This run uses the IHP SG13G2 PDK with a modified .lib file. The gates' delay, capacitance and power values were changed, so the results differ from those of the original IHP SG13G2. The other PDK files (.lef, .gds, wire RC) are unchanged.

### config.mk
export PLATFORM = ihp-sg13g2
export DESIGN_NAME = display_pager
export DESIGN_NICKNAME = d
export VERILOG_FILES = /design/src/rtl/display_pkg.sv /design/src/rtl/pager_timebase.sv /design/src/rtl/display_pager.sv
export SDC_FILE = /design/constraint.sdc
export NUM_CORES = 1
export LEC_CHECK = 0
export ABC_AREA = 1
export BUFFER_PORTS_ARGS = -buffer_cell sg13g2_buf_4
export CAP_MARGIN = 30
export CORE_ASPECT_RATIO = 0.6
export CORE_MARGIN = 20
export CORE_UTILIZATION = 40
export CTS_CLUSTER_SIZE = 4
export DETAILED_ROUTE_END_ITERATION = 10
export LIB_FILES = /design/modified/sg13g2_stdcell_typ_1p20V_25C.lib
export PLACE_DENSITY = 0.69
export SKIP_CTS_REPAIR_TIMING = 1
export SLEW_MARGIN = 20
export SYNTH_ARGS = -nofsm -noshare
export SYNTH_HDL_FRONTEND = slang
export SYNTH_SLANG_ARGS = --single-unit
export TNS_END_PERCENT = 10
### constraint.sdc
create_clock -name clk -period 3.7 [get_ports clk]
set_input_delay 0.74 -clock clk [delete_from_list [all_inputs] [get_ports clk]]
set_output_delay 0.74 -clock clk [all_outputs]
set_load 0.01 [all_outputs]
### src/rtl/display_pkg.sv
// rtl/display_pkg.sv - shared constants, FSM state type and bit-offset helper for display_pager
package display_pkg;

  localparam int         SEG_W      = 5;
  localparam logic [4:0] BLANK_CODE = 5'b10000;

  typedef enum logic {
    MANUAL = 1'b0,
    AUTO   = 1'b1
  } pager_state_e;

  // Flattened digit index of page p, digit d; nibble offsets are 4x this.
  function automatic int page_idx(input int p, input int d, input int digits);
    return p * digits + d;
  endfunction

endpackage

### src/rtl/pager_timebase.sv
// rtl/pager_timebase.sv - millisecond tick and blink phase generator for display_pager
module pager_timebase
  import display_pkg::*;
#(
  parameter int CLK_FREQ = 50_000_000,
  parameter int BLINK_HZ = 2
) (
  input  logic clk,
  input  logic n_rst,
  output logic ms_tick,
  output logic blink_on
);

  localparam int MS_CYC = CLK_FREQ / 1000;
  localparam int HALF   = CLK_FREQ / (2 * BLINK_HZ);
  localparam int MS_W   = $clog2(MS_CYC + 1);
  localparam int BL_W   = $clog2(HALF + 1);

  logic [MS_W-1:0] ms_cnt_q, ms_cnt_d;
  logic [BL_W-1:0] bl_cnt_q, bl_cnt_d;
  logic            ms_tick_q, ms_tick_d;
  logic            blink_q, blink_d;

  // The tick is registered so the first pulse lands MS_CYC cycles after reset release.
  always_comb begin
    ms_tick_d = (ms_cnt_q == MS_W'(MS_CYC - 1));
    ms_cnt_d  = ms_tick_d ? '0 : ms_cnt_q + MS_W'(1);
    bl_cnt_d  = (bl_cnt_q == BL_W'(HALF - 1)) ? '0 : bl_cnt_q + BL_W'(1);
    blink_d   = (bl_cnt_q == BL_W'(HALF - 1)) ? ~blink_q : blink_q;
  end

  always_ff @(posedge clk or negedge n_rst) begin
    if (!n_rst) begin
      ms_cnt_q  <= '0;
      bl_cnt_q  <= '0;
      ms_tick_q <= 1'b0;
      blink_q   <= 1'b1;
    end else begin
      ms_cnt_q  <= ms_cnt_d;
      bl_cnt_q  <= bl_cnt_d;
      ms_tick_q <= ms_tick_d;
      blink_q   <= blink_d;
    end
  end

  assign ms_tick  = ms_tick_q;
  assign blink_on = blink_q;

endmodule

### src/rtl/display_pager.sv
// rtl/display_pager.sv - multi-page digit selector with manual/auto rotation, blink and freeze
module display_pager
  import display_pkg::*;
#(
  parameter int PAGES    = 4,
  parameter int DIGITS   = 6,
  parameter int CLK_FREQ = 50_000_000,
  parameter int DWELL_MS = 2000,
  parameter int BLINK_HZ = 2,
  localparam int PW      = $clog2(PAGES)
) (
  input  logic                       clk,
  input  logic                       n_rst,
  input  logic [PAGES*DIGITS*4-1:0]  page_data,
  input  logic [PAGES*DIGITS-1:0]    page_ext,
  input  logic [PAGES*DIGITS-1:0]    page_blink,
  input  logic [PAGES-1:0]           page_valid,
  input  logic [PW-1:0]              sel,
  input  logic                       auto_en,
  input  logic                       freeze,
  output logic [DIGITS*SEG_W-1:0]    seg_data,
  output logic [PW-1:0]              cur_page,
  output logic                       page_tick
);

  localparam int DW_W = $clog2(DWELL_MS + 1);

  logic ms_tick, blink_on;

  pager_timebase #(
    .CLK_FREQ (CLK_FREQ),
    .BLINK_HZ (BLINK_HZ)
  ) u_timebase (
    .clk      (clk),
    .n_rst    (n_rst),
    .ms_tick  (ms_tick),
    .blink_on (blink_on)
  );

  pager_state_e              state_q, state_d;
  logic [PW-1:0]             cur_q, cur_d;
  logic [DW_W-1:0]           dwell_q, dwell_d;
  logic [DIGITS*SEG_W-1:0]   seg_q, seg_d, seg_live;
  logic                      tick_q, tick_d;
  logic [PW-1:0]             next_page;
  logic                      next_found;
  logic                      expire;

  // First valid page strictly after cur_q, wrapping; holds when none is found.
  always_comb begin
    next_page  = cur_q;
    next_found = 1'b0;
    for (int k = 1; k < PAGES; k++) begin
      if (!next_found && page_valid[(int'(cur_q) + k) % PAGES]) begin
        next_page  = PW'((int'(cur_q) + k) % PAGES);
        next_found = 1'b1;
      end
    end
  end

  always_comb begin
    seg_live = '0;
    for (int d = 0; d < DIGITS; d++) begin
      if (page_blink[page_idx(int'(cur_q), d, DIGITS)] && !blink_on)
        seg_live[d*SEG_W +: SEG_W] = BLANK_CODE;
      else
        seg_live[d*SEG_W +: SEG_W] = {page_ext[page_idx(int'(cur_q), d, DIGITS)],
                                      page_data[page_idx(int'(cur_q), d, DIGITS)*4 +: 4]};
    end
  end

  // A dwell parked at DWELL_MS (expiry hit while frozen) fires on the first unfrozen cycle.
  always_comb begin
    state_d = auto_en ? AUTO : MANUAL;
    cur_d   = cur_q;
    dwell_d = dwell_q;
    seg_d   = seg_q;
    tick_d  = 1'b0;
    expire  = (dwell_q == DW_W'(DWELL_MS)) ||
              (ms_tick && (dwell_q == DW_W'(DWELL_MS - 1)));
    if (freeze) begin
      if (state_d == AUTO && ms_tick && (dwell_q == DW_W'(DWELL_MS - 1)))
        dwell_d = DW_W'(DWELL_MS);
    end else begin
      seg_d = seg_live;
      if (state_d == MANUAL) begin
        dwell_d = '0;
        if (int'(sel) < PAGES)
          cur_d = sel;
      end else if (state_q == MANUAL) begin
        dwell_d = '0;
      end else if (expire) begin
        dwell_d = '0;
        cur_d   = next_page;
      end else if (ms_tick) begin
        dwell_d = dwell_q + DW_W'(1);
      end
      tick_d = (cur_d != cur_q);
    end
  end

  always_ff @(posedge clk or negedge n_rst) begin
    if (!n_rst) begin
      state_q <= MANUAL;
      cur_q   <= '0;
      dwell_q <= '0;
      seg_q   <= {DIGITS{BLANK_CODE}};
      tick_q  <= 1'b0;
    end else begin
      state_q <= state_d;
      cur_q   <= cur_d;
      dwell_q <= dwell_d;
      seg_q   <= seg_d;
      tick_q  <= tick_d;
    end
  end

  assign seg_data  = seg_q;
  assign cur_page  = cur_q;
  assign page_tick = tick_q;

endmodule

### ihp-sg13g2_excerpts/config.mk
# Excerpt of ihp-sg13g2/config.mk
# A value set with ?= is a default, which the design's own settings replace.
export DONT_USE_CELLS += \
sg13g2_lgcp_1 \
sg13g2_sighold \
sg13g2_slgcp_1 \
sg13g2_dfrbp_2
export IO_PLACER_V ?= Metal2
export IO_PLACER_H ?= Metal3
export CORE_MARGIN ?= 17.5
export PLACE_DENSITY ?= 0.65
export MIN_ROUTING_LAYER    ?= Metal2
export MAX_ROUTING_LAYER    ?= Metal5
### ihp-sg13g2_excerpts/tech.lef
# Excerpt of ihp-sg13g2/lef/sg13g2_tech.lef
LAYER Metal2
  TYPE ROUTING ;
  DIRECTION VERTICAL ;
  PITCH 0.48 ;
  WIDTH 0.20 ;
END Metal2
LAYER Metal3
  TYPE ROUTING ;
  DIRECTION HORIZONTAL ;
  PITCH 0.42 ;
  WIDTH 0.20 ;
END Metal3
LAYER Metal4
  TYPE ROUTING ;
  DIRECTION VERTICAL ;
  PITCH 0.48 ;
  WIDTH 0.20 ;
END Metal4
LAYER Metal5
  TYPE ROUTING ;
  DIRECTION HORIZONTAL ;
  PITCH 0.42 ;
  WIDTH 0.20 ;
END Metal5
# Excerpt of ihp-sg13g2/lef/sg13g2_stdcell.lef
SITE CoreSite
  CLASS CORE ;
  SIZE 0.48 BY 3.78 ;
END CoreSite
### ihp-sg13g2_excerpts/setRC.tcl
# Excerpt of ihp-sg13g2/setRC.tcl
# Resistance in kohm and capacitance in pF, per um of wire. Final timing uses extracted values instead.
set_layer_rc -layer Metal2 -resistance 2.53519E-03 -capacitance 1.69121E-04
set_layer_rc -layer Metal3 -resistance 1.54329E-03 -capacitance 1.82832E-04
set_layer_rc -layer Metal4 -resistance 6.31424E-04 -capacitance 1.66454E-04
set_layer_rc -layer Metal5 -resistance 6.84051E-04 -capacitance 8.57431E-05
set_wire_rc -signal -resistance 2.07259E-03 -capacitance 1.73072E-04
set_wire_rc -clock -resistance 2.48603E-03 -capacitance 1.44812E-04
### ihp-sg13g2_excerpts/modified/cells.lib
/* modified .lib: these are not the original PDK's values */
/* An excerpt, not the whole library; the values are the modified ones that the flow read. Cells:
   for some kinds of gate, the type with the most instances after synthesis (run 1). Some cells of
   the worst setup path after synthesis (run 1) are included. Some of that path's arcs have their
   delay table, with only the index points near the path's slews and loads. The other tables are
   samples, cut to their first index points. Other cells, attributes and tables are omitted. */
/* /design/modified/sg13g2_stdcell_typ_1p20V_25C.lib (modified) */
library (sg13g2_stdcell_typ_1p20V_25C) {
  delay_model : table_lookup;
  capacitive_load_unit (1,pf);
  leakage_power_unit : "1pW";
  time_unit : "1ns";
  voltage_unit : "1V";
  input_threshold_pct_fall : 50;
  input_threshold_pct_rise : 50;
  nom_voltage : 1.2;
  output_threshold_pct_fall : 50;
  output_threshold_pct_rise : 50;
  slew_lower_threshold_pct_fall : 20;
  slew_lower_threshold_pct_rise : 20;
  slew_upper_threshold_pct_fall : 80;
  slew_upper_threshold_pct_rise : 80;
  power_lut_template (POWER_7x7ds1) {
    variable_1 : input_transition_time;
    variable_2 : total_output_net_capacitance;
  }
  lu_table_template (TIMING_DELAY_7x7ds1) {
    variable_1 : input_net_transition;
    variable_2 : total_output_net_capacitance;
  }
  power_lut_template (passive_POWER_7x1ds1) {
    variable_1 : input_transition_time;
  }
  cell (sg13g2_a22oi_1) {
    area : 10.8486;
    cell_leakage_power : 186.079;
    pin (Y) {
      direction : "output";
      function : "!((A1*A2)+(B1*B2))";
      timing () {
        related_pin : "A1";
        timing_sense : negative_unate;
        timing_type : combinational;
        cell_rise (TIMING_DELAY_7x7ds1) {
          index_1 ("0.0186, 0.0966");
          index_2 ("0.001, 0.0234");
          values ( \
            "0.0903058, 0.309868", \
            "0.136987, 0.36549" \
          );
        }
      }
    }
    pin (A1) {
      direction : "input";
      capacitance : 0.00310361;
    }
    pin (A2) {
      direction : "input";
      capacitance : 0.00309569;
    }
    pin (B1) {
      direction : "input";
      capacitance : 0.00303787;
    }
    pin (B2) {
      direction : "input";
      capacitance : 0.00301539;
    }
  }
  cell (sg13g2_and3_1) {
    area : 12.7008;
    cell_leakage_power : 155.462;
    pin (X) {
      direction : "output";
      function : "(A*B*C)";
      timing () {
        related_pin : "A";
        timing_sense : positive_unate;
        timing_type : combinational;
        cell_rise (TIMING_DELAY_7x7ds1) {
          index_1 ("0.0186, 0.0966");
          index_2 ("0.001, 0.0234");
          values ( \
            "0.12676, 0.233366", \
            "0.171597, 0.278923" \
          );
        }
      }
    }
    pin (A) {
      direction : "input";
      capacitance : 0.00289072;
    }
    pin (B) {
      direction : "input";
      capacitance : 0.00286643;
    }
    pin (C) {
      direction : "input";
      capacitance : 0.00287563;
    }
  }
  cell (sg13g2_buf_1) {
    area : 7.2576;
    cell_leakage_power : 143.412;
    pin (X) {
      direction : "output";
      function : "A";
      timing () {
        related_pin : "A";
        timing_sense : positive_unate;
        timing_type : combinational;
        cell_rise (TIMING_DELAY_7x7ds1) {
          index_1 ("0.0186, 0.0966, 0.174");
          index_2 ("0.001, 0.0234");
          values ( \
            "0.0641142, 0.148756", \
            "0.107037, 0.192504", \
            "0.133887, 0.220305" \
          );
        }
      }
    }
    pin (A) {
      direction : "input";
      capacitance : 0.00208232;
    }
  }
  cell (sg13g2_dfrbpq_1) {
    area : 48.9888;
    cell_leakage_power : 576.883;
    pin (Q) {
      direction : "output";
      function : "IQ";
      timing () {
        related_pin : "CLK";
        timing_sense : non_unate;
        timing_type : rising_edge;
        cell_rise (TIMING_DELAY_7x7ds1) {
          index_1 ("0.0186, 0.0966, 0.174");
          index_2 ("0.001, 0.0234");
          values ( \
            "0.257915, 0.365567", \
            "0.319907, 0.428508", \
            "0.362261, 0.470662" \
          );
        }
      }
    }
    pin (CLK) {
      direction : "input";
      capacitance : 0.00254811;
      internal_power () {
        rise_power (passive_POWER_7x1ds1) {
          index_1 ("0.0186, 0.0966");
          values ( \
            "0.0151341, 0.0146049" \
          );
        }
      }
    }
    pin (D) {
      direction : "input";
      capacitance : 0.00130605;
    }
    pin (RESET_B) {
      direction : "input";
      capacitance : 0.00467973;
    }
    ff (IQ,IQN) {
      clear : "RESET_B'";
      clocked_on : "CLK";
      next_state : "D";
    }
  }
  cell (sg13g2_inv_1) {
    area : 5.4432;
    cell_leakage_power : 100.805;
    pin (Y) {
      direction : "output";
      function : "!(A)";
      timing () {
        related_pin : "A";
        timing_sense : negative_unate;
        timing_type : combinational;
        cell_rise (TIMING_DELAY_7x7ds1) {
          index_1 ("0.0186, 0.0966, 0.174");
          index_2 ("0.001, 0.0234, 0.039");
          values ( \
            "0.0345487, 0.142627, 0.21527", \
            "0.0669201, 0.213997, 0.289535", \
            "0.0830916, 0.27053, 0.354878" \
          );
        }
      }
    }
    pin (A) {
      direction : "input";
      capacitance : 0.0028101;
    }
  }
  cell (sg13g2_nand2_1) {
    area : 7.2576;
    cell_leakage_power : 95.0574;
    pin (Y) {
      direction : "output";
      function : "!(A*B)";
      internal_power () {
        related_pin : "B";
        rise_power (POWER_7x7ds1) {
          index_1 ("0.0186, 0.0966");
          index_2 ("0.001, 0.0234, 0.039");
          values ( \
            "0.00299231, 0.00321864, 0.00318078", \
            "0.0027583, 0.00300982, 0.00301779" \
          );
        }
      }
    }
    pin (A) {
      direction : "input";
      capacitance : 0.00308795;
    }
    pin (B) {
      direction : "input";
      capacitance : 0.00318659;
    }
  }
  cell (sg13g2_nand2_2) {
    area : 10.8864;
    pin (Y) {
      direction : "output";
      function : "!(A*B)";
      timing () {
        related_pin : "A";
        timing_sense : negative_unate;
        timing_type : combinational;
        cell_fall (TIMING_DELAY_7x7ds1) {
          index_1 ("0.0186, 0.0966, 0.174, 0.3294");
          index_2 ("0.001, 0.0468");
          values ( \
            "0.0374746, 0.173457", \
            "0.0656967, 0.229345", \
            "0.0816202, 0.277888", \
            "0.103053, 0.354263" \
          );
        }
      }
    }
    pin (A) {
      direction : "input";
      capacitance : 0.00598303;
    }
    pin (B) {
      direction : "input";
      capacitance : 0.00611305;
    }
  }
  cell (sg13g2_nand2b_2) {
    area : 14.5152;
    pin (Y) {
      direction : "output";
      function : "!(!A_N*B)";
      timing () {
        related_pin : "B";
        timing_sense : negative_unate;
        timing_type : combinational;
        cell_rise (TIMING_DELAY_7x7ds1) {
          index_1 ("0.0186, 0.0966");
          index_2 ("0.001, 0.0468, 0.078");
          values ( \
            "0.0273287, 0.116788, 0.175246", \
            "0.0521995, 0.174463, 0.23497" \
          );
        }
      }
    }
    pin (A_N) {
      direction : "input";
      capacitance : 0.00235366;
    }
    pin (B) {
      direction : "input";
      capacitance : 0.00600876;
    }
  }
  cell (sg13g2_nand3_1) {
    area : 9.072;
    pin (Y) {
      direction : "output";
      function : "!(A*B*C)";
      timing () {
        related_pin : "A";
        timing_sense : negative_unate;
        timing_type : combinational;
        cell_fall (TIMING_DELAY_7x7ds1) {
          index_1 ("0.174, 0.3294");
          index_2 ("0.001, 0.0234, 0.039");
          values ( \
            "0.115605, 0.340644, 0.469495", \
            "0.145997, 0.420129, 0.561767" \
          );
        }
      }
    }
    pin (A) {
      direction : "input";
      capacitance : 0.00308135;
    }
    pin (B) {
      direction : "input";
      capacitance : 0.00322015;
    }
    pin (C) {
      direction : "input";
      capacitance : 0.00318771;
    }
  }
  cell (sg13g2_nand4_1) {
    area : 10.8864;
    pin (Y) {
      direction : "output";
      function : "!(A*B*C*D)";
      timing () {
        related_pin : "A";
        timing_sense : negative_unate;
        timing_type : combinational;
        cell_fall (TIMING_DELAY_7x7ds1) {
          index_1 ("0.174, 0.3294");
          index_2 ("0.001, 0.0234, 0.039");
          values ( \
            "0.137299, 0.408706, 0.575752", \
            "0.172888, 0.489812, 0.665169" \
          );
        }
      }
    }
    pin (A) {
      direction : "input";
      capacitance : 0.003072;
    }
    pin (B) {
      direction : "input";
      capacitance : 0.00322106;
    }
    pin (C) {
      direction : "input";
      capacitance : 0.0032411;
    }
    pin (D) {
      direction : "input";
      capacitance : 0.00320929;
    }
  }
  cell (sg13g2_nor2_1) {
    area : 7.2576;
    cell_leakage_power : 98.679;
    pin (Y) {
      direction : "output";
      function : "!(A+B)";
    }
    pin (A) {
      direction : "input";
      capacitance : 0.00346638;
    }
    pin (B) {
      direction : "input";
      capacitance : 0.00332773;
    }
  }
  cell (sg13g2_nor2b_1) {
    area : 9.072;
    pin (Y) {
      direction : "output";
      function : "!(A+!B_N)";
      timing () {
        related_pin : "B_N";
        timing_sense : positive_unate;
        timing_type : combinational;
        cell_rise (TIMING_DELAY_7x7ds1) {
          index_1 ("0.0186, 0.0966");
          index_2 ("0.001, 0.0234");
          values ( \
            "0.0948956, 0.268223", \
            "0.139166, 0.31282" \
          );
        }
      }
    }
    pin (A) {
      direction : "input";
      capacitance : 0.00333277;
    }
    pin (B_N) {
      direction : "input";
      capacitance : 0.00258316;
    }
  }
  cell (sg13g2_nor3_2) {
    area : 16.3296;
    pin (Y) {
      direction : "output";
      function : "!(A+B+C)";
      timing () {
        related_pin : "C";
        timing_sense : negative_unate;
        timing_type : combinational;
        cell_rise (TIMING_DELAY_7x7ds1) {
          index_1 ("0.0186, 0.0966, 0.174, 0.3294");
          index_2 ("0.001, 0.0468");
          values ( \
            "0.0611132, 0.334654", \
            "0.0917762, 0.373347", \
            "0.110604, 0.413751", \
            "0.136472, 0.492107" \
          );
        }
      }
    }
    pin (A) {
      direction : "input";
      capacitance : 0.00656605;
    }
    pin (B) {
      direction : "input";
      capacitance : 0.00655705;
    }
    pin (C) {
      direction : "input";
      capacitance : 0.00635191;
    }
  }
  cell (sg13g2_o21ai_1) {
    area : 9.072;
    cell_leakage_power : 179.829;
    pin (Y) {
      direction : "output";
      function : "!((A1+A2)*B1)";
      timing () {
        related_pin : "A1";
        timing_sense : negative_unate;
        timing_type : combinational;
        cell_rise (TIMING_DELAY_7x7ds1) {
          index_1 ("0.0186, 0.0966");
          index_2 ("0.001, 0.0234, 0.039");
          values ( \
            "0.0855571, 0.286243, 0.42366", \
            "0.122046, 0.327721, 0.4655" \
          );
        }
      }
      internal_power () {
        related_pin : "B1";
        rise_power (POWER_7x7ds1) {
          index_1 ("0.0186, 0.0966, 0.174");
          index_2 ("0.001, 0.0234");
          values ( \
            "0.00234755, 0.00305944", \
            "0.00213496, 0.00273227", \
            "0.00234049, 0.00253175" \
          );
        }
      }
    }
    pin (A1) {
      direction : "input";
      capacitance : 0.00387728;
    }
    pin (A2) {
      direction : "input";
      capacitance : 0.00384169;
    }
    pin (B1) {
      direction : "input";
      capacitance : 0.00369107;
    }
  }
  cell (sg13g2_or3_1) {
    area : 12.7008;
    cell_leakage_power : 197.515;
    pin (X) {
      direction : "output";
      function : "(A+B+C)";
      timing () {
        related_pin : "A";
        timing_sense : positive_unate;
        timing_type : combinational;
        cell_rise (TIMING_DELAY_7x7ds1) {
          index_1 ("0.0186, 0.0966, 0.174");
          index_2 ("0.001, 0.0234");
          values ( \
            "0.0942523, 0.193008", \
            "0.153945, 0.253276", \
            "0.194529, 0.295454" \
          );
        }
      }
    }
    pin (A) {
      direction : "input";
      capacitance : 0.00241263;
    }
    pin (B) {
      direction : "input";
      capacitance : 0.0023507;
    }
    pin (C) {
      direction : "input";
      capacitance : 0.00223486;
    }
  }
  cell (sg13g2_xnor2_1) {
    area : 14.5152;
    cell_leakage_power : 194.767;
    pin (Y) {
      direction : "output";
      function : "!(A^B)";
      timing () {
        related_pin : "A";
        timing_sense : non_unate;
        timing_type : combinational;
        cell_rise (TIMING_DELAY_7x7ds1) {
          index_1 ("0.0186, 0.0966");
          index_2 ("0.001, 0.0234");
          values ( \
            "0.069083, 0.236747", \
            "0.104061, 0.2776" \
          );
        }
      }
    }
    pin (A) {
      direction : "input";
      capacitance : 0.00522826;
    }
    pin (B) {
      direction : "input";
      capacitance : 0.00473213;
    }
  }
}
The following results are with the modified .lib, not the original.
# After elaboration in Yosys (flattened, before gate mapping)
# Index checks and enable logic that the tools add are counted.
# op_classes
shift,6
multipliers,1
n_addsub,11
mux,70
bitwise,4
n_eq_ne,7
n_reduce_logical,19
order_cmp,9
# op_table
cell,n
$shiftx A96 B32 Y4,5
$lt A32 B7 Y1 const B,6
$shiftx A96 B9 Y4,1
$mux W11,6
$add A32 B3 Y32 const B,2
$bmux W1 S5,10
$mux W1,34
$add A32 B2 Y32 const B,1
$add A32 B4 Y32 const B,1
$mux W5,6
$add A24 B1 Y24 const B,1
$eq A24 B24 Y1 const B,1
$mux W24,1
$eq A11 B11 Y1 const B,2
$add A16 B1 Y16 const B,1
$eq A16 B16 Y1 const B,1
$mux W16,1
$mux W2,7
$lt A3 B4 Y1 const B,3
$add A11 B1 Y11 const B,1
$logic_and A1 B1 Y1,11
$bmux W1 S4,2
$add A5 B3 Y6 const B,1
$bmux W1 S2,3
other kinds (12),19
# word_totals
in_bits,154
output_inout_bits,33
ff_bits,87

# Logic depth before layout (Yosys ltp)
# Gate-level depths: netlist (run 1).
# depth
ltp_word,19
depth_mapped,16
mapped_depth_nobuf,16

# Cells and area by module
# From an unflattened synthesis (run 1), not the netlist that was laid out.
# unflattened
cells_unflattened,661
area_unflattened_um2,9337.1
# modules_own_cells
module,cells_per_inst,instances,seq_area_each_um2,area_each_um2
display_pager,484,1,2204.5,6024.0
pager_timebase,177,1,2057.5,3313.1

# Worst setup path after synthesis (run 1)
# OpenSTA, ideal clock, no wires.
# synth_timing
kind,flip-flop to flip-flop
startpoint,register u_timebase.bl_cnt_q[0]
endpoint,register u_timebase.bl_cnt_q[23]
period_less_slack_ns,2.717
stages_incl_launch_ff,12
arrival_time_ns,2.510
path_slack_ns,0.983
cell_sequence,dfrbpq_1 nand2_2 nor3_2 nand4_1 nor3_2 nand4_1 nor3_2 nand3_1 nor3_2 nand2_2 nand2b_2 nor2b_1
# synth_via
elab_chain_len,2
word_cells_on_any_way,3
classes_between,1 x add/sub; 1 x eq/ne; 1 x mux
# synth_rtl
item,line,text
"start, declared",pager_timebase.sv:20,"logic [BL_W-1:0] bl_cnt_q, bl_cnt_d;"
"start signal, assigned",pager_timebase.sv:40,bl_cnt_q <= bl_cnt_d;
$add A24 B1 Y24 or $eq A24 B24 Y1 (tied branches),pager_timebase.sv:28,bl_cnt_d = (bl_cnt_q == BL_W'(HALF - 1)) ? '0 : bl_cnt_q + BL_W'(1);
$mux W24 *,pager_timebase.sv:28,
net u_timebase.bl_cnt_d[23],pager_timebase.sv:20,
# The timed path passes the listed nets; every way through them passes the cells marked *.
# A chain may end at the register's enable or synchronous reset.

# Worst setup path in the final report (run 1)
# Ends and elaborated chain as after synthesis.

# Cells and area after synthesis (run 1), for the excerpt's cell types
# synth_cells_by_type
cell_type,n,total_area_um2
nand2_1,91,660.4
inv_1,89,484.4
dfrbpq_1,87,4262.0
nor2_1,67,486.3
o21ai_1,61,553.4
a22oi_1,41,444.8
nand3_1,30,272.2
buf_1,26,188.7
nand4_1,17,185.1
xnor2_1,14,203.2
nor2b_1,13,117.9
nor3_2,4,65.3
nand2_2,2,21.8
nand2b_2,1,14.5
and3_1,1,12.7
or3_1,1,12.7
other types (9),85,838.3
all cells,630,8823.7

# Worst setup path after synthesis (run 1), arc by arc
# OpenSTA, ideal clock, no wires.
# synth_path_start
kind,flip-flop to flip-flop
launch_clk_at_ns,0.0000
# synth_path_arcs
cell_type,arc,edge_in_out,input_transition_ns,output_load_pF,cell_delay_ns,t_out_ns
dfrbpq_1,CLK to Q,rise to rise,0.0000,0.0144,0.3072,0.3072
nand2_2,A to Y,rise to fall,0.1128,0.0145,0.1193,0.4264
nor3_2,C to Y,fall to rise,0.0938,0.0205,0.2104,0.6368
nand4_1,A to Y,rise to fall,0.2234,0.0145,0.3208,0.9576
nor3_2,C to Y,fall to rise,0.2904,0.0144,0.2302,1.1878
nand4_1,A to Y,rise to fall,0.2123,0.0122,0.2869,1.4747
nor3_2,C to Y,fall to rise,0.2572,0.0173,0.2422,1.7168
nand3_1,A to Y,rise to fall,0.2278,0.0154,0.2818,1.9986
nor3_2,C to Y,fall to rise,0.2392,0.0175,0.2385,2.2372
nand2_2,A to Y,rise to fall,0.2260,0.0059,0.1118,2.3490
nand2b_2,B to Y,fall to rise,0.0844,0.0026,0.0524,2.4014
nor2b_1,B_N to Y,rise to rise,0.0392,0.0013,0.1089,2.5103
# synth_capture
arrival_time_ns,2.5103
t_required_ns,3.4935
path_slack_ns,0.9832

The following results are with the modified .lib, not the original.
==> results.ini, run 1 <==
[outcome]
status = complete, but fails checks
failed_checks = max-fanout violations

[placement]
place_congestion = 0.633
hpwl_um = 21700
dpl_cell_area_um2 = 11600
portBuffers = 186

[grt]
grt_use_total_pct = 9.55
grt_pass1_vias = 5538
grt_max_degree = 17
grt_pass1_wl_um = 38900
antenna_found_initial = 0
overflow = 0

[yosys]
synth-seq-area-share_pct = 48.3
synth.distinct_cells = 25
synth_nets = 784
synthCells = 630
synth-seq-cells = 87
ys_warn_count = 1
synth_area_um2 = 8830
avgSynthCellArea_um2 = 14.0

[floorplanning]
core_area_um2 = 21000
start_util_pct = 42.0
die_x_um = 232
io_pins = 187
tapCellCount = 0
dieArea_um2 = 35900
row_count = 29
dieHeight_um = 155

[drt]
wl_um = 25500
drt_iter0_markers = 205
antenna_left = 0
wl_metal2_um = 12500
vias = 5091
wl_metal3_um = 12400
vias_per_cell = 5.91
firstDrtPassIters = 4
drc = 0
wl_per_cell_um = 29.6
wl_metal4_um = 574

[worst_setup_path]
crit_path_start = u_timebase.bl_cnt_q[0]
rrSetupSlack_ns = 0.40
crit_top_cell = nor3_2
endpoint = u_timebase.bl_cnt_q[23]
setup.worst_path.start_class = register
r2r.worst_path.cells = 12
endpoint_kind = register
path_buf_inv = 1
rr_startpoint = u_timebase.bl_cnt_q[0]
critPathSlowestCell = dfrbpq_1
path_max_fanout = 6
path_cells = nand2_2 > nor3_2 > nand4_1 > buf_2 > nor3_2 > nand4_1 > nor3_2 > nand3_1 > nor3_2 > nand3_1 > nand2_1 > nor2b_1
crit_path_max_incr_delay_ns = 0.36
crit_family = simple AND/OR/NAND/NOR gates
r2r_end = u_timebase.bl_cnt_q[23]
critPathArrivalTime_ns = 3.48
setup.worst_path.class = reg2reg
path_depth = 12
critPathRequiredTime_ns = 3.89

[sta]
fin_skew_ns = 0.00563
setup_viol = 0
fanout_violations = 1
final.min_clock_period_ns = 3.30
finalMaxSlewViolations = 0
finalSetupTns_ns = 0
holdWs_ns = 0.450
fmax_mhz = 303
grt_setup_unrepaired = no
worst_slew_pin_slew_ns = 0.751
finalHoldViolCount = 0
fin_crit_sh_pct = 89.1
maxSlewHeadroom_pct = 70.1

[clock_network]
clk_pin_slew_ns = 0.04
root_buffer = buf_8
clk_latency_ns = 0.38
cts_inserted_buffers = 17
clock_path_buffers = 2
h-tree-depth = 4
clock-sinks = 87
cts_tree = done

[finish]
mostFrequentLayoutCells = buf_4 (186), inv_1 (98), nand2_1 (91), dfrbpq_1 (87), nor2_1 (67)
finalInstanceArea_um2 = 12500
num_antenna_cells = 0
drive_gt1_share_pct = 24.6
n_fill_cell = 1113
syn_to_final_growth_pct = 41.3
fin_util_pct = 59.4
fin_nets = 1009
mostFrequentLayoutCell = buf_4

[worst_hold_path]
hold_class = reg2reg

[pwr]
ir_worst_vdd_uv = 4680
p_comb_share_pct = 14.5
p_leak_nw = 655
intPower_mw = 2.98
seqPwrFrac_pct = 53.2
p_sw_share_pct = 14.9
p_per_area_nw_per_um2 = 281
clkPwrFrac_pct = 32.3
power.switching_mw = 0.523

[flow_run]
max-cap-violations = 0

## area by class of cell
cell class,count,area (um2),area share [%]
multi-input cells,428,3890,31.2
clock inverters,9,49.0,0.393
flip-flops and latches,87,4260,34.2
inverters,89,484,3.88
clock buffers,17,749,6.01
repair buffers,232,3040,24.3
## cell usage after synthesis
| cell | count | area share, % |
|---|---|---|
| nand4_1 | 17 | 2.1 |
| nor2b_1 | 13 | 1.3 |
| nand2_1 | 91 | 7.5 |
| o21ai_1 | 61 | 6.3 |
| xor2_1 | 6 | 0.99 |
| xnor2_1 | 14 | 2.3 |
| buf_1 | 26 | 2.1 |
| nor2b_2 | 1 | 0.14 |
| nand2b_2 | 1 | 0.16 |
| nand2b_1 | 22 | 2.3 |
| a21o_1 | 2 | 0.29 |
| a21oi_1 | 19 | 2.0 |
| a221oi_1 | 1 | 0.16 |
| nor3_2 | 4 | 0.74 |
| dfrbpq_1 | 87 | 48 |
| inv_1 | 89 | 5.5 |
| nor4_1 | 6 | 0.74 |
| nor2_1 | 67 | 5.5 |
| and3_1 | 1 | 0.14 |
| a22oi_1 | 41 | 5.0 |
| nand3b_1 | 2 | 0.29 |
| or3_1 | 1 | 0.14 |
| nor3_1 | 26 | 2.7 |
| nand3_1 | 30 | 3.1 |
| nand2_2 | 2 | 0.25 |
## stage by stage
stage                     cells  power, mW  setup slack (ns)
after global routing        862       3.60             0.128
after detailed placement    833       2.39             0.317
final                       862       3.51             0.403
after floorplan             630       2.09             0.983
after CTS                   859       3.52             0.297
after global placement      833       2.38             0.761
## logic make-up after synthesis
family,after synthesis,synth area share [%]
AO/OA/AOI/OAI,124,13.7
buffers and inverters,115,7.63
AND/OR/NAND/NOR,284,27.1
XOR/XNOR,20,3.29
flip-flops,87,48.3
## metal layers
metal   up-vias  track usage (%)  share of wire [%]
Metal1     2617                -                  -
Metal2     2344             22.0                 49
Metal3      130             16.8                 49
Metal4        0                0                2.2
Metal5        -                0                  0
## power groups by stage
| stage | combinational (mW) | clock [mW] | sequential (mW) |
|---|---|---|---|
| after floorplan | 0.205 | 0 | 1.89 |
| after global placement | 0.499 | 0 | 1.88 |
| after detailed placement | 0.507 | 0 | 1.88 |
| after CTS | 0.508 | 1.15 | 1.87 |
| after global routing | 0.549 | 1.18 | 1.87 |
| final | 0.508 | 1.13 | 1.87 |
## how the worst min path moves through the flow
stage / cells past startpoint / start / to
final: 1 / u_timebase.ms_cnt_q[1] / u_timebase.ms_cnt_q[1]
after global routing: 1 / u_timebase.bl_cnt_q[1] / u_timebase.bl_cnt_q[1]
after CTS: 1 / u_timebase.ms_cnt_q[1] / u_timebase.ms_cnt_q[1]
after detailed placement: 1 / u_timebase.ms_cnt_q[1] / u_timebase.ms_cnt_q[1]
after global placement: 1 / u_timebase.ms_cnt_q[1] / u_timebase.ms_cnt_q[1]
after floorplan: 1 / u_timebase.ms_cnt_q[1] / u_timebase.ms_cnt_q[1]
## worst register-to-register path: stages, from the launching register on
cell and delay (ns):
dfrbpq_1 0.36, nand2_2 0.16, nor3_2 0.28, nand4_1 0.21, buf_2 0.17, nor3_2 0.19, nand4_1 0.36, nor3_2 0.34
nand3_1 0.35, nor3_2 0.31, nand3_1 0.20, nand2_1 0.10, nor2b_1 0.06
## state kept, by name, indices dropped and copies added (netlist names)
signal and count:
seg_data 30, u_timebase.ms_tick 1, cur_page 2, dwell_q 11, page_tick 1, state_q 1, u_timebase.bl_cnt_q 24, u_timebase.blink_on 1
u_timebase.ms_cnt_q 16
No activity file was read; power rests on OpenSTA's default activity.
==> run 2: changes to the inputs <==
==> constraint.sdc (replaced) <==
create_clock -name clk -period 3.04 [get_ports clk]
set_input_delay 0.608 -clock clk [delete_from_list [all_inputs] [get_ports clk]]
set_output_delay 0.608 -clock clk [all_outputs]
set_load 0.01 [all_outputs]
The following results are with the modified .lib, not the original.
==> run 2 against run 1 <==
  * The run still ends with max-fanout violations unresolved
  * Clock skew barely moved
  * Fmax increased by 16%
  * Register-to-register slack got worse by 0.19 ns
  * Global-route usage is 0.051 points higher
  * Setup slack got worse by 0.19 ns
  * Count of clock-buffer cells in the layout unchanged
  * Design area rose by 0.52%
  * Non-clock buffer count rose by 6
  * Largest cell class unchanged
  * Highest routed layer unchanged
==> results.ini, run 2 (synthesis results as in run 1) <==
[grt]
grt_busiest_layer = Metal2
grt_use_total_pct = 9.60
grt_max_degree = 17
overflow = 0
antenna_found_initial = 0
grtUsagemetal4_pct = 0.0991
use_metal3_pct = 16.4
grtUsagemetal2_pct = 22.7
grt_pass1_vias = 5441
grt_pass1_wl_um = 38900

[placement]
place_congestion = 0.637
portBuffers = 186
hpwl_um = 21900

[sta]
finalHoldViolCount = 0
finalMaxSlewViolations = 0
worst_slew_pin_slew_ns = 0.749
fin_crit_sh_pct = 93.1
grt_setup_unrepaired = yes
final.min_clock_period_ns = 2.83
fanout_violations = 1
maxSlewHeadroom_pct = 70.1
setup_viol = 0
fin_skew_ns = 0.00531
fmax_mhz = 353
holdWs_ns = 0.393

[worst_hold_path]
hold_class = in2reg
min_path_cells = 1

[worst_setup_path]
crit_path_start = u_timebase.ms_cnt_q[0]
rrSetupSlack_ns = 0.21
endpoint = u_timebase.ms_cnt_q[15]
setup.worst_path.start_class = register
critPathRequiredTime_ns = 3.20
rr_startpoint = u_timebase.ms_cnt_q[0]
setup.worst_path.class = reg2reg
r2r_end = u_timebase.ms_cnt_q[15]
critPathArrivalTime_ns = 2.99
endpoint_kind = register
path_max_fanout = 4
r2r.worst_path.cells = 16

[finish]
drive_gt1_share_pct = 25.1
largest_reg_flops = 30
fin_util_pct = 59.7
mostFrequentLayoutCell = buf_4
syn_to_final_growth_pct = 42.0
fin_nets = 1015
num_antenna_cells = 0
mostFrequentLayoutCells = buf_4 (186), inv_1 (95), nand2_1 (90), dfrbpq_1 (87), nor2_1 (65)

[floorplanning]
start_util_pct = 42.0
die_x_um = 232
dieHeight_um = 155
tapCellCount = 0
row_count = 29
dieArea_um2 = 35900
core_area_um2 = 21000
io_pins = 187

[clock_network]
clock-sinks = 87
cts_inserted_buffers = 17
clock_path_buffers = 2
cts_tree = done
clk_latency_ns = 0.38
root_buffer = buf_8
clk_pin_slew_ns = 0.04
h-tree-depth = 4

[drt]
wl_metal3_um = 12200
wl_per_cell_um = 29.6
drt_iter0_markers = 255
wl_um = 25700
wl_metal4_um = 648
vias_per_cell = 5.85
vias = 5081
firstDrtPassIters = 4
drc = 0
antenna_left = 0
wl_metal2_um = 12800

[outcome]
failed_checks = max-fanout violations
status = complete, but fails checks

[flow_run]
max-cap-violations = 0

[pwr]
p_leak_nw = 655
p_per_area_nw_per_um2 = 341
ir_worst_vdd_uv = 5520

[run 2: changes by cell type in the layout (fill, tap and decap cells not counted), sizes merged]
cell,before,now
buf,249,255
[run 2: area by class of cell]
class                      count  area, um2
clock buffer                  17        749
clock inverter                 9       49.0
fill                        1101       8460
inverter                      89        490
multi-input combinational    428       3910
sequential                    87       4260
timing repair buffer         238       3080
[run 2: metal layers]
| metal | part of all wire [%] | vias up |
|---|---|---|
| Metal3 | 48 | 110 |
| Metal2 | 50 | 2340 |
| Metal1 | - | 2631 |
| Metal5 | 0 | - |
| Metal4 | 2.5 | 0 |
[run 2: critical path, cell delays in order (launching register included)]
cell and delay [ns]:
dfrbpq_1 0.33, nand2_1 0.13, nor2b_1 0.15, nand2_1 0.14, inv_1 0.12, nand2_1 0.14, inv_1 0.16, nand3_1 0.21
nor2_1 0.17, nand2_1 0.16, nor2b_2 0.16, nand3_1 0.18, nor3_2 0.15, nand2_1 0.12, inv_1 0.11, nor2_1 0.07
nor3_1 0.10
[run 2: power by group]
group	internal (mW)	switching [mW]
clock	1.04	0.337
combinational	0.349	0.273
sequential	2.24	0.0312
[run 2: metrics by stage]
step / total power, mW / TNS (ns) / cells / worst slack [ns] / cell area (um2)
6_report: 4.28 / 0 / 868 / 0.208 / 12500
5_1_grt: 4.39 / -0.0918 / 868 / -0.0707 / 12500
4_1_cts: 4.29 / 0 / 867 / 0.0914 / 12500
3_5_place_dp: 2.91 / 0 / 841 / 0.115 / 11700
3_3_place_gp: 2.90 / 0 / 841 / 0.311 / 11700
2_1_floorplan: 2.55 / 0 / 630 / 0.323 / 8830
[run 2: how the worst min path moves through the flow]
stage / start / end / slack [ns]
5_1_grt: auto_en / state_q / 0.37
2_1_floorplan: u_timebase.ms_cnt_q[1] / u_timebase.ms_cnt_q[1] / 0.41
3_3_place_gp: u_timebase.ms_cnt_q[1] / u_timebase.ms_cnt_q[1] / 0.42
4_1_cts: auto_en / state_q / 0.37
6_report: auto_en / state_q / 0.39
3_5_place_dp: u_timebase.ms_cnt_q[1] / u_timebase.ms_cnt_q[1] / 0.44
==> run 3: changes to the inputs <==
==> constraint.sdc (replaced) <==
create_clock -name clk -period 2.7 [get_ports clk]
set_input_delay 0.54 -clock clk [delete_from_list [all_inputs] [get_ports clk]]
set_output_delay 0.54 -clock clk [all_outputs]
set_load 0.01 [all_outputs]
The following results are with the modified .lib, not the original.
==> run 3 against run 2 <==
  * The run still ends with max-fanout violations unresolved
  * Sequential cell count unchanged
  * Sequential share of layout area shrank 0.36 points
  * Fmax increased by 12%
  * Largest power group unchanged
  * Wire length is essentially flat
==> results.ini, run 3 (synthesis results as in run 1) <==
[drt]
wl_metal3_um = 12000
vias_per_cell = 5.77
drt_iter0_markers = 287
vias = 5087
firstDrtPassIters = 4
antenna_left = 0
wl_metal4_um = 611
drc = 0
wl_per_cell_um = 29.1
wl_um = 25700
wl_metal2_um = 13100

[floorplanning]
dieHeight_um = 155
die_x_um = 232
row_count = 29
start_util_pct = 42.0
tapCellCount = 0
dieArea_um2 = 35900
core_area_um2 = 21000
io_pins = 187

[finish]
fin_util_pct = 60.4
fin_nets = 1029
n_fill_cell = 1128
drive_gt1_share_pct = 26.3
mostFrequentLayoutCells = buf_4 (186), inv_1 (95), nand2_1 (86), dfrbpq_1 (86), nor2_1 (63)
fin_cells = 882
largest_reg_flops = 30
mostFrequentLayoutCell = buf_4
syn_to_final_growth_pct = 43.6
num_antenna_cells = 0
multi_input_area_um2 = 3930
seq_area_um2 = 4260

[worst_setup_path]
critPathArrivalTime_ns = 2.65
crit_path_max_incr_delay_ns = 0.31
r2r.worst_path.cells = 14
critPathSlowestCell = dfrbpq_1
critPathRequiredTime_ns = 2.83
endpoint_kind = register
r2r_end = dwell_q[10]
path_buf_inv = 3
rr_startpoint = dwell_q[1]
path_cells = nand2_1 > nor2_2 > nand2_2 > nor2_2 > inv_1 > nor2_1 > inv_1 > nor2_2 > inv_2 > nor2_1 > nand2_1 > a21oi_1 > o21ai_1 > a22oi_1
rrSetupSlack_ns = 0.18
crit_top_cell = nor2_2
setup.worst_path.start_class = register
crit_family = simple AND/OR/NAND/NOR gates
setup.worst_path.class = reg2reg
path_max_fanout = 4

[sta]
final.min_clock_period_ns = 2.52
fmax_mhz = 397
setup_ws_ns = 0.182
grt_setup_unrepaired = yes
finalMaxSlewViolations = 0
finalSetupTns_ns = 0
maxSlewHeadroom_pct = 83.0
holdWs_ns = 0.324
fin_skew_ns = 0.00764
fanout_violations = 1
setup_viol = 0
finalHoldViolCount = 0
worst_slew_pin_slew_ns = 0.426
fin_crit_sh_pct = 93.2

[flow_run]
max-cap-violations = 0

[grt]
grt_use_total_pct = 9.62
overflow = 0
grt_pass1_wl_um = 38900
grt_pass1_vias = 5406
grt_max_degree = 17
antenna_found_initial = 0

[clock_network]
cts_inserted_buffers = 17
clock-sinks = 87
clock_path_buffers = 2
clk_pin_slew_ns = 0.04
h-tree-depth = 4
root_buffer = buf_8
cts_tree = done
clk_latency_ns = 0.38

[pwr]
p_per_area_nw_per_um2 = 380
p_leak_nw = 645
ir_worst_vdd_uv = 5980

[placement]
place_congestion = 0.632
place_inst = 853
hpwl_um = 21600
portBuffers = 186
place_worst_setup_slack_ns = -0.0423

[worst_hold_path]
holdPathEnd = state_q
worst_hold_startpoint = auto_en
hold_class = in2reg
min_path_cells = 1

[outcome]
failed_checks = max-fanout violations
status = complete, but fails checks

[run 3: cell types whose count changed in the layout (fill, tap and decap cells not counted), sizes merged]
cell and change:
buf +14
[run 3: worst max path at each step]
stage	from	cells after the start	endpoint	slack, ns
after global placement	u_timebase.ms_cnt_q[0]	16	u_timebase.ms_cnt_q[15]	0.12
after global routing	u_timebase.bl_cnt_q[0]	12	u_timebase.bl_cnt_q[23]	-0.06
after floorplan	u_timebase.bl_cnt_q[0]	11	u_timebase.bl_cnt_q[23]	-0.02
after detailed placement	u_timebase.ms_cnt_q[0]	16	u_timebase.ms_cnt_q[15]	-0.04
after CTS	u_timebase.ms_cnt_q[0]	16	u_timebase.ms_cnt_q[15]	-0.07
final	dwell_q[1]	14	dwell_q[10]	0.18
[run 3: final cells by class]
cell class | instances | share of cell area [%]
multi-input combinational | 428 | 31.0
timing repair buffer | 252 | 25.2
clock buffer | 17 | 5.91
inverter | 89 | 3.86
clock inverter | 9 | 0.386
sequential | 87 | 33.6
[run 3: power breakdown]
part           total [mW]  switching [mW]  internal (mW)
clock network        1.56           0.386           1.18
registers            2.56          0.0325           2.52
logic               0.704           0.307          0.397
[run 3: routing by layer]
| layer | track usage (%) | share of wire, % | vias to the layer above |
|---|---|---|---|
| Metal5 | 0 | 0.027 | - |
| Metal4 | 0.0867 | 2.4 | 2 |
| Metal3 | 16.2 | 47 | 121 |
| Metal2 | 23.0 | 51 | 2307 |
| Metal1 | - | - | 2657 |
[run 3: through the flow]
step           area, um2  power (mW)
2_1_floorplan       8830        2.87
3_3_place_gp       11800        3.27
3_5_place_dp       11800        3.28
4_1_cts            12600        4.84
5_1_grt            12700        4.96
6_report           12700        4.82
